==> config.mk <==
export PLATFORM = ihp-sg13g2
export DESIGN_NAME = rowstream_arbiter
export DESIGN_NICKNAME = d
export VERILOG_FILES = /design/src/rtl/rowstream_arbiter.sv
export SDC_FILE = /design/constraint.sdc
export NUM_CORES = 2
export LEC_CHECK = 0
export ABC_AREA = 1
export BUFFER_PORTS_ARGS = -buffer_cell sg13g2_buf_2
export CORE_ASPECT_RATIO = 1.5
export CORE_MARGIN = 20
export CORE_UTILIZATION = 30
export DETAILED_ROUTE_END_ITERATION = 10
export PLACE_DENSITY_LB_ADDON = 0.3
export SLEW_MARGIN = 20
export SYNTH_ARGS = -nofsm -noshare
export SYNTH_HDL_FRONTEND = slang
export SYNTH_SLANG_ARGS = --single-unit
==> constraint.sdc <==
create_clock -name i_clk -period 2.85 [get_ports i_clk]
set_clock_uncertainty 0.15 [all_clocks]
set_input_delay 0.285 -clock i_clk [delete_from_list [all_inputs] [get_ports i_clk]]
set_output_delay 0.285 -clock i_clk [all_outputs]
set_load 0.1 [all_outputs]
==> src/rtl/rowstream_arbiter.sv <==
// rowstream_arbiter: round-robin share of one 32-bit AXI-Stream master between Y/Cb/Cr row producers.
// Latency: row written on edge E is granted on E+1; beat 0 valid in the cycle after E+1; one idle cycle between rows.
// Backpressure: output stalls on m_axis_ready low; producers cannot be stalled, full FIFOs drop rows and set o_ovf.
// Optional feature macro: CHAN_TAG_EN (puts granted channel and beat index in m_axis_data[31:28]).
// i_rst asserts asynchronously; its release is expected to be synchronous to i_clk.
module rowstream_arbiter #(
  parameter int FIFO_DEPTH = 4
) (
  input  logic        i_clk,
  input  logic        i_rst,
  input  logic        i_y_valid,
  input  logic [95:0] i_y_data,
  input  logic        i_cb_valid,
  input  logic [95:0] i_cb_data,
  input  logic        i_cr_valid,
  input  logic [95:0] i_cr_data,
  output logic [31:0] m_axis_data,
  output logic        m_axis_valid,
  input  logic        m_axis_ready,
  output logic        m_axis_last,
  output logic [2:0]  o_ovf,
  output logic        o_busy
);

  localparam int PW = $clog2(FIFO_DEPTH);
  localparam int CW = PW + 1;

  typedef enum logic {IDLE, SEND} state_t;

  state_t      state;
  logic [1:0]  gch;
  logic [1:0]  last_ch;
  logic [1:0]  w;
  logic [95:0] row_q;
  logic [2:0]  row_cnt [3];

  logic [2:0]  wr_vld;
  logic [95:0] wr_dat [3];
  logic [95:0] mem [3][FIFO_DEPTH];
  logic [PW-1:0] wr_ptr [3];
  logic [PW-1:0] rd_ptr [3];
  logic [CW-1:0] cnt [3];
  logic [2:0]  push;
  logic [2:0]  pop;
  logic        hs;

  logic [1:0]  c1, c2, sel_ch;
  logic        sel_ok;
  logic [1:0]  ld_ch, ld_w;
  logic [95:0] ld_row;
  logic [31:0] beat_nxt;
  logic        last_nxt;

  assign wr_vld    = {i_cr_valid, i_cb_valid, i_y_valid};
  assign wr_dat[0] = i_y_data;
  assign wr_dat[1] = i_cb_data;
  assign wr_dat[2] = i_cr_data;
  assign hs        = m_axis_valid && m_axis_ready;

  function automatic logic [1:0] next_ch(input logic [1:0] c);
    return (c == 2'd2) ? 2'd0 : c + 2'd1;
  endfunction

  // Accept/pop decisions; a full FIFO refuses a write even if it pops this cycle
  always_comb begin
    push = '0;
    pop  = '0;
    for (int i = 0; i < 3; i++) begin
      push[i] = wr_vld[i] && (cnt[i] < CW'(FIFO_DEPTH));
      pop[i]  = hs && (state == SEND) && (w == 2'd3) && (gch == 2'(i));
    end
  end

  // Row storage (contents need no reset; counts define validity)
  always_ff @(posedge i_clk) begin
    for (int i = 0; i < 3; i++) begin
      if (push[i]) mem[i][wr_ptr[i]] <= wr_dat[i];
    end
  end

  // FIFO pointers, occupancy counts and sticky overflow flags
  always_ff @(posedge i_clk or negedge i_rst) begin
    if (!i_rst) begin
      for (int i = 0; i < 3; i++) begin
        wr_ptr[i] <= '0;
        rd_ptr[i] <= '0;
        cnt[i]    <= '0;
      end
      o_ovf <= '0;
    end else begin
      for (int i = 0; i < 3; i++) begin
        if (push[i]) wr_ptr[i] <= wr_ptr[i] + PW'(1);
        if (pop[i])  rd_ptr[i] <= rd_ptr[i] + PW'(1);
        if (push[i] && !pop[i])      cnt[i] <= cnt[i] + CW'(1);
        else if (!push[i] && pop[i]) cnt[i] <= cnt[i] - CW'(1);
        if (wr_vld[i] && !push[i])   o_ovf[i] <= 1'b1;
      end
    end
  end

  // Round-robin pick, starting after the last granted channel
  always_comb begin
    c1     = next_ch(last_ch);
    c2     = next_ch(c1);
    sel_ok = 1'b1;
    if (cnt[c1] != '0)           sel_ch = c1;
    else if (cnt[c2] != '0)      sel_ch = c2;
    else if (cnt[last_ch] != '0) sel_ch = last_ch;
    else begin
      sel_ch = last_ch;
      sel_ok = 1'b0;
    end
  end

  // Next beat to present: beat 0 of the FIFO head in IDLE, otherwise beat w+1 of the held row
  always_comb begin
    ld_ch  = gch;
    ld_w   = w + 2'd1;
    ld_row = row_q;
    if (state == IDLE) begin
      ld_ch  = sel_ch;
      ld_w   = 2'd0;
      ld_row = mem[sel_ch][rd_ptr[sel_ch]];
    end
    beat_nxt        = '0;
    beat_nxt[23:12] = ld_row[int'(ld_w) * 24 +: 12];
    beat_nxt[11:0]  = ld_row[int'(ld_w) * 24 + 12 +: 12];
`ifdef CHAN_TAG_EN
    beat_nxt[31:30] = ld_ch;
    beat_nxt[29:28] = ld_w;
`endif
    last_nxt = (row_cnt[ld_ch] == 3'd7) && (ld_w == 2'd3);
  end

  // Grant/serialise FSM with registered AXI-Stream outputs
  always_ff @(posedge i_clk or negedge i_rst) begin
    if (!i_rst) begin
      state        <= IDLE;
      gch          <= 2'd0;
      last_ch      <= 2'd2;
      w            <= 2'd0;
      row_q        <= '0;
      m_axis_valid <= 1'b0;
      m_axis_data  <= '0;
      m_axis_last  <= 1'b0;
      for (int i = 0; i < 3; i++) row_cnt[i] <= '0;
    end else begin
      case (state)
        IDLE: begin
          if (sel_ok) begin
            state        <= SEND;
            gch          <= sel_ch;
            last_ch      <= sel_ch;
            w            <= 2'd0;
            row_q        <= ld_row;
            m_axis_valid <= 1'b1;
            m_axis_data  <= beat_nxt;
            m_axis_last  <= last_nxt;
          end
        end
        SEND: begin
          if (hs) begin
            if (w == 2'd3) begin
              state        <= IDLE;
              w            <= 2'd0;
              m_axis_valid <= 1'b0;
              m_axis_data  <= '0;
              m_axis_last  <= 1'b0;
              row_cnt[gch] <= row_cnt[gch] + 3'd1;
            end else begin
              w           <= ld_w;
              m_axis_data <= beat_nxt;
              m_axis_last <= last_nxt;
            end
          end
        end
        default: state <= IDLE;
      endcase
    end
  end

  // Busy while a row is in flight or anything is queued
  always_comb begin
    o_busy = (state != IDLE) || (cnt[0] != '0) || (cnt[1] != '0) || (cnt[2] != '0);
  end

endmodule

==> ihp-sg13g2_excerpts/config.mk <==
# Excerpt of ihp-sg13g2/config.mk
# A value set with ?= is a default, which the design's own settings replace.
export DONT_USE_CELLS += \
sg13g2_lgcp_1 \
sg13g2_sighold \
sg13g2_slgcp_1 \
sg13g2_dfrbp_2
export IO_PLACER_V ?= Metal2
export IO_PLACER_H ?= Metal3
export CORE_MARGIN ?= 17.5
export PLACE_DENSITY ?= 0.65
export MIN_ROUTING_LAYER    ?= Metal2
export MAX_ROUTING_LAYER    ?= Metal5
==> ihp-sg13g2_excerpts/tech.lef <==
# Excerpt of ihp-sg13g2/lef/sg13g2_tech.lef
LAYER Metal1
  TYPE ROUTING ;
  DIRECTION HORIZONTAL ;
  PITCH 0.42 ;
  WIDTH 0.16 ;
END Metal1
LAYER Metal2
  TYPE ROUTING ;
  DIRECTION VERTICAL ;
  PITCH 0.48 ;
  WIDTH 0.20 ;
END Metal2
LAYER Metal3
  TYPE ROUTING ;
  DIRECTION HORIZONTAL ;
  PITCH 0.42 ;
  WIDTH 0.20 ;
END Metal3
LAYER Metal4
  TYPE ROUTING ;
  DIRECTION VERTICAL ;
  PITCH 0.48 ;
  WIDTH 0.20 ;
END Metal4
LAYER Metal5
  TYPE ROUTING ;
  DIRECTION HORIZONTAL ;
  PITCH 0.42 ;
  WIDTH 0.20 ;
END Metal5
# Excerpt of ihp-sg13g2/lef/sg13g2_stdcell.lef
SITE CoreSite
  CLASS CORE ;
  SIZE 0.48 BY 3.78 ;
END CoreSite
==> ihp-sg13g2_excerpts/setRC.tcl <==
# Excerpt of ihp-sg13g2/setRC.tcl
# kohm/um and pF/um, for estimates until the routed wires are extracted.
set_layer_rc -layer Metal2 -resistance 2.53519E-03 -capacitance 1.69121E-04
set_layer_rc -layer Metal3 -resistance 1.54329E-03 -capacitance 1.82832E-04
set_layer_rc -layer Metal4 -resistance 6.31424E-04 -capacitance 1.66454E-04
set_layer_rc -layer Metal5 -resistance 6.84051E-04 -capacitance 8.57431E-05
set_wire_rc -signal -resistance 2.07259E-03 -capacitance 1.73072E-04
set_wire_rc -clock -resistance 2.48603E-03 -capacitance 1.44812E-04
==> ihp-sg13g2_excerpts/cells.lib <==
/* Parts of the Liberty data used for synthesis and timing (excerpt, values as in the source). It
   holds, for a selection of cell families, the type with the most instances after synthesis. It
   also covers part of the worst setup path after synthesis. Some of that path's arcs have their
   delay table, in full. Where several tables fit an arc's edges, the slowest sets its delay; tables
   that set no delay on this path are left out. Everything else is left out. */
/* ihp-sg13g2/lib/sg13g2_stdcell_typ_1p20V_25C.lib */
library (sg13g2_stdcell_typ_1p20V_25C) {
  delay_model : table_lookup;
  capacitive_load_unit (1,pf);
  leakage_power_unit : "1pW";
  time_unit : "1ns";
  voltage_unit : "1V";
  nom_temperature : 25;
  nom_voltage : 1.2;
  operating_conditions (sg13g2_stdcell_typ_1p20V_25C) {
    process : 1;
    temperature : 25;
    voltage : 1.2;
  }
  lu_table_template (TIMING_DELAY_7x7ds1) {
    variable_1 : input_net_transition;
    variable_2 : total_output_net_capacitance;
  }
  cell (sg13g2_a221oi_1) {
    area : 14.5152;
    pin (Y) {
      direction : "output";
      function : "!((A1*A2)+(B1*B2)+C1)";
      timing () {
        related_pin : "B1";
        timing_sense : negative_unate;
        timing_type : combinational;
        when : "(A1 * !A2 * B2 * !C1)";
        cell_rise (TIMING_DELAY_7x7ds1) {
          index_1 ("0.0186, 0.0966, 0.174, 0.3294, 0.6408, 1.263, 2.5074");
          index_2 ("0.001, 0.0234, 0.039, 0.0648, 0.108, 0.18, 0.3");
          values ( \
            "0.0954356, 0.296232, 0.433787, 0.660945, 1.04095, 1.67418, 2.72955", \
            "0.122105, 0.32595, 0.464102, 0.691878, 1.0722, 1.70558, 2.76193", \
            "0.141586, 0.351917, 0.490416, 0.718543, 1.0994, 1.73289, 2.78956", \
            "0.169938, 0.40228, 0.54362, 0.772564, 1.15366, 1.78748, 2.84372", \
            "0.207464, 0.48954, 0.64349, 0.881386, 1.26593, 1.90095, 2.95675", \
            "0.254606, 0.618826, 0.801697, 1.06937, 1.4767, 2.12261, 3.17955", \
            "0.323366, 0.80188, 1.03714, 1.36095, 1.83484, 2.5348, 3.6255" \
          );
        }
      }
    }
    pin (A1) {
      direction : "input";
      capacitance : 0.00296655;
      rise_capacitance : 0.00294125;
      fall_capacitance : 0.00299185;
    }
    pin (A2) {
      direction : "input";
      capacitance : 0.00300247;
      rise_capacitance : 0.00305076;
      fall_capacitance : 0.00295419;
    }
    pin (B1) {
      direction : "input";
      capacitance : 0.00292453;
      rise_capacitance : 0.00291621;
      fall_capacitance : 0.00293285;
    }
    pin (B2) {
      direction : "input";
      capacitance : 0.00302059;
      rise_capacitance : 0.00308525;
      fall_capacitance : 0.00295594;
    }
    pin (C1) {
      direction : "input";
      capacitance : 0.0028559;
      rise_capacitance : 0.00293337;
      fall_capacitance : 0.00277843;
    }
  }
  cell (sg13g2_dfrbpq_1) {
    area : 48.9888;
    cell_leakage_power : 510.516;
    pin (Q) {
      direction : "output";
      function : "IQ";
    }
    pin (CLK) {
      direction : "input";
      capacitance : 0.00276968;
      rise_capacitance : 0.00296935;
      fall_capacitance : 0.00253673;
    }
    pin (D) {
      direction : "input";
      capacitance : 0.00141962;
      rise_capacitance : 0.00140953;
      fall_capacitance : 0.00142972;
    }
    pin (RESET_B) {
      direction : "input";
      capacitance : 0.00508666;
      rise_capacitance : 0.00509659;
      fall_capacitance : 0.00507838;
    }
    ff (IQ,IQN) {
      clear : "RESET_B'";
      clocked_on : "CLK";
      next_state : "D";
    }
  }
  cell (sg13g2_nand2_1) {
    area : 7.2576;
    cell_leakage_power : 81.2456;
    pin (Y) {
      direction : "output";
      function : "!(A*B)";
    }
    pin (A) {
      direction : "input";
      capacitance : 0.00288593;
      rise_capacitance : 0.00292764;
      fall_capacitance : 0.00284422;
    }
    pin (B) {
      direction : "input";
      capacitance : 0.00297812;
      rise_capacitance : 0.00309603;
      fall_capacitance : 0.0028602;
    }
  }
  cell (sg13g2_nand2_2) {
    area : 10.8864;
    pin (Y) {
      direction : "output";
      function : "!(A*B)";
      timing () {
        related_pin : "B";
        timing_sense : negative_unate;
        timing_type : combinational;
        cell_fall (TIMING_DELAY_7x7ds1) {
          index_1 ("0.0186, 0.0966, 0.174, 0.3294, 0.6408, 1.263, 2.5074");
          index_2 ("0.001, 0.0468, 0.078, 0.1296, 0.216, 0.36, 0.6");
          values ( \
            "0.0335398, 0.133185, 0.199677, 0.309473, 0.493418, 0.799786, 1.31017", \
            "0.0573555, 0.170153, 0.237361, 0.347459, 0.53152, 0.838136, 1.34871", \
            "0.0707263, 0.201703, 0.271956, 0.383336, 0.567648, 0.874229, 1.38559", \
            "0.0874377, 0.253501, 0.332187, 0.450887, 0.638709, 0.946017, 1.45676", \
            "0.109149, 0.33448, 0.431088, 0.567201, 0.771483, 1.08904, 1.60204", \
            "0.141235, 0.454795, 0.580609, 0.752435, 0.993675, 1.34648, 1.8855", \
            "0.190172, 0.620193, 0.797667, 1.02807, 1.33693, 1.76615, 2.37824" \
          );
        }
      }
    }
    pin (A) {
      direction : "input";
      capacitance : 0.00559162;
      rise_capacitance : 0.00568422;
      fall_capacitance : 0.00549903;
    }
    pin (B) {
      direction : "input";
      capacitance : 0.00571313;
      rise_capacitance : 0.00595231;
      fall_capacitance : 0.00547395;
    }
  }
  cell (sg13g2_o21ai_1) {
    area : 9.072;
    cell_leakage_power : 126.64;
    pin (Y) {
      direction : "output";
      function : "!((A1+A2)*B1)";
    }
    pin (A1) {
      direction : "input";
      capacitance : 0.00337155;
      rise_capacitance : 0.00346418;
      fall_capacitance : 0.00327892;
    }
    pin (A2) {
      direction : "input";
      capacitance : 0.0033406;
      rise_capacitance : 0.00352754;
      fall_capacitance : 0.00315366;
    }
    pin (B1) {
      direction : "input";
      capacitance : 0.00320963;
      rise_capacitance : 0.00329962;
      fall_capacitance : 0.00311964;
    }
  }
}
* Cells and area after synthesis, for the excerpt's cell types
** Instances and area
- nand2_1 :: count 1555, area of all instances 11285.6 µm²
- o21ai_1 :: count 1335, area of all instances 12111.1 µm²
- dfrbpq_1 :: count 1308, area of all instances 64077.4 µm²
- a221oi_1 :: count 73, area of all instances 1059.6 µm²
- nand2_2 :: count 12, area of all instances 130.6 µm²
- types not in the excerpt (29) :: count 3015, area of all instances 27555.2 µm²
- total :: count 7298, area of all instances 116219.5 µm²

* Slew, load and delay along the worst setup path after synthesis
OpenSTA, ideal clock, no wires.
** Start of the path
- Kind :: flip-flop to flip-flop
- Launch clock arrival :: 0.0000 ns
** Arcs
- dfrbpq_1 :: arc CLK -> Q, edges rise -> rise, input slew 0.0000 ns, load 0.0087 pF, cell delay 0.1698 ns, output arrival 0.1698 ns
- buf_8 :: arc A -> X, edges rise -> rise, input slew 0.0467 ns, load 0.0343 pF, cell delay 0.0826 ns, output arrival 0.2524 ns
- inv_8 :: arc A -> Y, edges rise -> fall, input slew 0.0317 ns, load 0.0170 pF, cell delay 0.0237 ns, output arrival 0.2761 ns
- nor2_2 :: arc B -> Y, edges fall -> rise, input slew 0.0152 ns, load 0.0122 pF, cell delay 0.0640 ns, output arrival 0.3401 ns
- nand3_1 :: arc A -> Y, edges rise -> fall, input slew 0.0682 ns, load 0.0084 pF, cell delay 0.1074 ns, output arrival 0.4475 ns
- nand2_2 :: arc B -> Y, edges fall -> rise, input slew 0.0989 ns, load 0.0149 pF, cell delay 0.0752 ns, output arrival 0.5227 ns
- nor2b_2 :: arc A -> Y, edges rise -> fall, input slew 0.0575 ns, load 0.0055 pF, cell delay 0.0364 ns, output arrival 0.5591 ns
- nor2_2 :: arc B -> Y, edges fall -> rise, input slew 0.0277 ns, load 0.0057 pF, cell delay 0.0481 ns, output arrival 0.6072 ns
- nand2_2 :: arc A -> Y, edges rise -> fall, input slew 0.0430 ns, load 0.0114 pF, cell delay 0.0586 ns, output arrival 0.6658 ns
- nand2_2 :: arc A -> Y, edges fall -> rise, input slew 0.0498 ns, load 0.0124 pF, cell delay 0.0468 ns, output arrival 0.7126 ns
- inv_2 :: arc A -> Y, edges rise -> fall, input slew 0.0493 ns, load 0.0084 pF, cell delay 0.0346 ns, output arrival 0.7472 ns
- buf_8 :: arc A -> X, edges fall -> fall, input slew 0.0243 ns, load 0.0188 pF, cell delay 0.0720 ns, output arrival 0.8192 ns
- (+2 left out)
- nand2_2 :: arc B -> Y, edges rise -> fall, input slew 0.0307 ns, load 0.0084 pF, cell delay 0.0537 ns, output arrival 1.0125 ns
- buf_8 :: arc A -> X, edges fall -> fall, input slew 0.0410 ns, load 0.0426 pF, cell delay 0.0884 ns, output arrival 1.1009 ns
- buf_16 :: arc A -> X, edges fall -> fall, input slew 0.0321 ns, load 0.0673 pF, cell delay 0.0814 ns, output arrival 1.1823 ns
- buf_16 :: arc A -> X, edges fall -> fall, input slew 0.0289 ns, load 0.0482 pF, cell delay 0.0764 ns, output arrival 1.2587 ns
- buf_16 :: arc A -> X, edges fall -> fall, input slew 0.0253 ns, load 0.0626 pF, cell delay 0.0773 ns, output arrival 1.3360 ns
- buf_16 :: arc A -> X, edges fall -> fall, input slew 0.0278 ns, load 0.0527 pF, cell delay 0.0767 ns, output arrival 1.4127 ns
- buf_8 :: arc A -> X, edges fall -> fall, input slew 0.0261 ns, load 0.0650 pF, cell delay 0.0892 ns, output arrival 1.5018 ns
- a21oi_1 :: arc A2 -> Y, edges fall -> rise, input slew 0.0397 ns, load 0.0028 pF, cell delay 0.0734 ns, output arrival 1.5752 ns
- mux2_1 :: arc A0 -> X, edges rise -> rise, input slew 0.0523 ns, load 0.0035 pF, cell delay 0.1007 ns, output arrival 1.6759 ns
- o21ai_1 :: arc A2 -> Y, edges rise -> fall, input slew 0.0351 ns, load 0.0029 pF, cell delay 0.0526 ns, output arrival 1.7285 ns
- a221oi_1 :: arc B1 -> Y, edges fall -> rise, input slew 0.0432 ns, load 0.0030 pF, cell delay 0.1217 ns, output arrival 1.8503 ns
- a21oi_1 :: arc A1 -> Y, edges rise -> fall, input slew 0.1086 ns, load 0.0014 pF, cell delay 0.0736 ns, output arrival 1.9238 ns
** End of the path
- Arrival time :: 1.9238 ns
- Required time :: 2.5724 ns
- Slack :: 0.6486 ns

==> impl_metrics.toml <==
[synthesis]
synth_flop_cell = "dfrbpq_1"
ys_types = 34
synth_seq_cells = 1308
synthesis.area_mm2 = 0.116
synth_compound_area_share_pct = 13.6
synthSimpleGateAreaFrac_pct = 22.4
yosys_warnings = 2
synth.avg_cell_area_um2 = 15.9
synth-xor-area-share_pct = 0.250
synthCells = 7298
ys_seq_area_share_pct = 55.1
muxShareOfSynthArea_pct = 0.703
synth_comb_area_leader = "simple AND/OR/NAND/NOR gates"

[setup_path]
crit_type = "reg -> reg"
cp-end-kind = "flip-flop"
critPathRequiredTime_ns = 2.98
timing.rr.end = "row_q[44]$_DFFE_PN0P_"
r2r_setup_slack_ns = 0.13
cp_cell_sequence = "inv_8 -> nor2_2 -> nand3_1 -> buf_2 -> nand2_2 -> nor2b_2 -> nor2_2 -> nand2_2 -> nand2_2 -> inv_4 -> buf_1 -> nand3_1 -> nand3_1 -> buf_4 -> inv_4 -> buf_8 -> buf_1 -> buf_1 -> a21oi_1 -> a221oi_1 -> buf_4 -> nor2_1 -> a22oi_1"
cp_slowest_stage_delay_ns = 0.23
arrival_ns = 2.85
r2r_start = "last_ch[1]$_DFFE_PN1P_"
cp_slowest_cell = "dfrbpq_2"
startpoint_type = "flip-flop"
cp_max_fo = 8
ff2ff_path_depth = 23

[placed_design]
routabilityCongestion = 0.534
dp_slack_ns = -0.136
dpl_cell_area_mm2 = 0.132
numPortBuffers = 323
hpwl_um = 250000
numPlacedInstances = 9297

[min_path]
whs_endpoint = "mem[0][287]$_DFFE_PP_"
min_path_type = "reg -> reg"
whs_path_depth = 2
min_from = "mem[0][287]$_DFFE_PP_"

[global_routing]
grt_pass1_wl_um = 447000
antenna_found_initial = 2
grt_pass1_vias = 57700
grt_max_degree = 9
overflow = 0
grt_usage_pct = 8.82

[finish]
drive_gt1_share_pct = 10.4
layout.nets = 10100
fillers = 24300
stdcell_area_mm2 = 0.147
utilization_pct = 38.3
seq_area_mm2 = 0.0641
syn2layout_area_growth_pct = 26.5
multi_input_area_mm2 = 0.0431
final_cell_mix = "1,539 x nand2_1, 1,335 x o21ai_1, 1,306 x dfrbpq_1, 1,152 x tiehi, 738 x buf_1"
instances_no_fill = 9825
final_common_cell = "nand2_1"

[timing]
maxSlewHeadroom_pct = 82.6
hold_viol = 0
fin_crit_ns = 2.72
hold_ws_ns = 0.133
worst_pin_slew_ns = 0.435
worst_slack_ns = 0.127
post-route-period-util_pct = 95.5
setup_tns_ns = 0
drv_fanout = 0
rsz0062_at_grt = "yes"
drv_slew = 0
max_freq_mhz = 367
setup_viol = 0

[clocking]
clock_latency_ns = 0.41
cts_buffers = 205
path_clk_slew_ns = 0.02
clkSinkCount = 1308
cts_buffer_depth = 4
cts_max_level = 5
cts_root_buf = "buf_16"
cts_tree = "done"

[floorplan]
die_h_um = 802
start_util_pct = 30.3
die-area_mm2 = 0.440
die_w_um = 548
io_pins = 332
core_area_mm2 = 0.384
tap_cells = 0
rows = 200

[route]
drt_wl_total_um = 309000
drtIter0Drc = 2986
num_vias = 56400
post_drt_wl_per_cell_um = 31.4
ant_nets = 0
avgViaCountPerCell = 5.74
drtPass1Iterations = 5
drc = 0

[pwr]
total_power_mw = 93.0
vdd_ir_drop_max_mv = 29.9
p_int_mw = 62.2
power_frac_comb_pct = 40.9
sw_frac_of_total_pct = 33.1
p_sw_mw = 30.8
p_clk_share_pct = 18.3
p_per_area_mw_per_mm2 = 633
power_leakage_nw = 15600
seq_power_share_pct = 40.8

[flow_run]
drv_cap = 0

[status]
status = "finished, final reports clean"
[registers in the layout, summed over array words and instances, names as in the netlist]
| name | cells |
|---|---|
| row_q | 91 |
| w | 2 |
| row_cnt | 9 |
| o_ovf | 3 |
| m_axis_valid | 1 |
| state | 1 |
| cnt | 9 |
| mem | 1152 |
| last_ch | 1 |
| m_axis_data | 24 |
| rd_ptr | 6 |
| wr_ptr | 6 |
| m_axis_last | 1 |
| gch | 2 |
[routing by layer]
layer   vias up  GRT usage [%]  share of wire (%)  wire length, um
Metal2    26100           21.1                 51           158000
Metal5        -              0             0.0091               28
Metal1    29100              -                  -                -
Metal3     1210           14.6                 46           141000
Metal4        5          0.114                3.1             9580
[critical path: cells and delay by family, from the launching register on]
family                 cells  cell delay, ns
AND/OR/NAND/NOR           10            0.75
flip-flops                 1            0.23
AO/OA/AOI/OAI              3            0.36
buffers and inverters     10            1.10
[Yosys cell counts (71+ instances only)]
cell         n  share of area, %
a221oi_1    73              0.91
inv_1      468               2.2
buf_1      352               2.2
nand2b_1   543               4.2
buf_2       75              0.59
nand3_1    735               5.7
nand2_1   1555               9.7
buf_8       84               1.7
buf_4       71              0.89
nor2_1     187               1.2
dfrbpq_1  1308                55
a21oi_1    221               1.7
o21ai_1   1335                10
[cell type report]
type | instances | area share, %
flip-flops and latches | 1308 | 43.6
multi-input cells | 4924 | 29.3
repair buffers | 1739 | 12.9
clock buffers | 217 | 6.70
tie cells | 1160 | 5.73
inverters | 475 | 1.78
clock inverters | 1 | 0.00741
diodes | 1 | 0.00370
[worst max path at each step]
stage / slack [ns] / start / to
3_5_place_dp: -0.14 / last_ch[1]$_DFFE_PN1P_ / m_axis_data[14]$_DFFE_PN0P_
3_3_place_gp: -0.04 / last_ch[1]$_DFFE_PN1P_ / m_axis_data[14]$_DFFE_PN0P_
6_report: 0.13 / last_ch[1]$_DFFE_PN1P_ / row_q[44]$_DFFE_PN0P_
4_1_cts: 0.01 / last_ch[1]$_DFFE_PN1P_ / m_axis_data[14]$_DFFE_PN0P_
2_1_floorplan: 0.65 / last_ch[1]$_DFFE_PN1P_ / row_q[94]$_DFFE_PN0P_
5_1_grt: -0.06 / last_ch[1]$_DFFE_PN1P_ / m_axis_data[1]$_DFFE_PN0P_
[what timing repair did]
| item | 4_1_cts | 5_1_grt |
|---|---|---|
| setup endpoints to repair | 26 | 73 |
| pin swaps | 1 | 52 |
| gates resized for setup | 8 | 118 |
| hold endpoints to repair | 1167 | 0 |
| hold buffers | 293 | 0 |
| setup buffers | 0 | 21 |
[power groups by stage]
stage	Combinational, mW	Clock [mW]	Sequential [mW]
floorplan	23.9	0	37.6
global placement	36.4	0	38.1
detailed placement	36.8	0	38.2
CTS	37.2	17.1	38.0
global route	42.1	17.8	38.5
finish	38.0	17.0	38.0
[kinds of logic (layout without fill, tap and decap cells)]
kind of cell / count (synthesis) / count (layout)
xor gates and xnor gates: 20 / 20
and+or+nand+nor: 3175 / 3175
other: 2 / 1161
AOI/OAI and AO/OA: 1684 / 1684
DFF: 1308 / 1308
muxes: 45 / 45
buffers and inverters: 1064 / 2432
(Power assumes the default switching activity.)
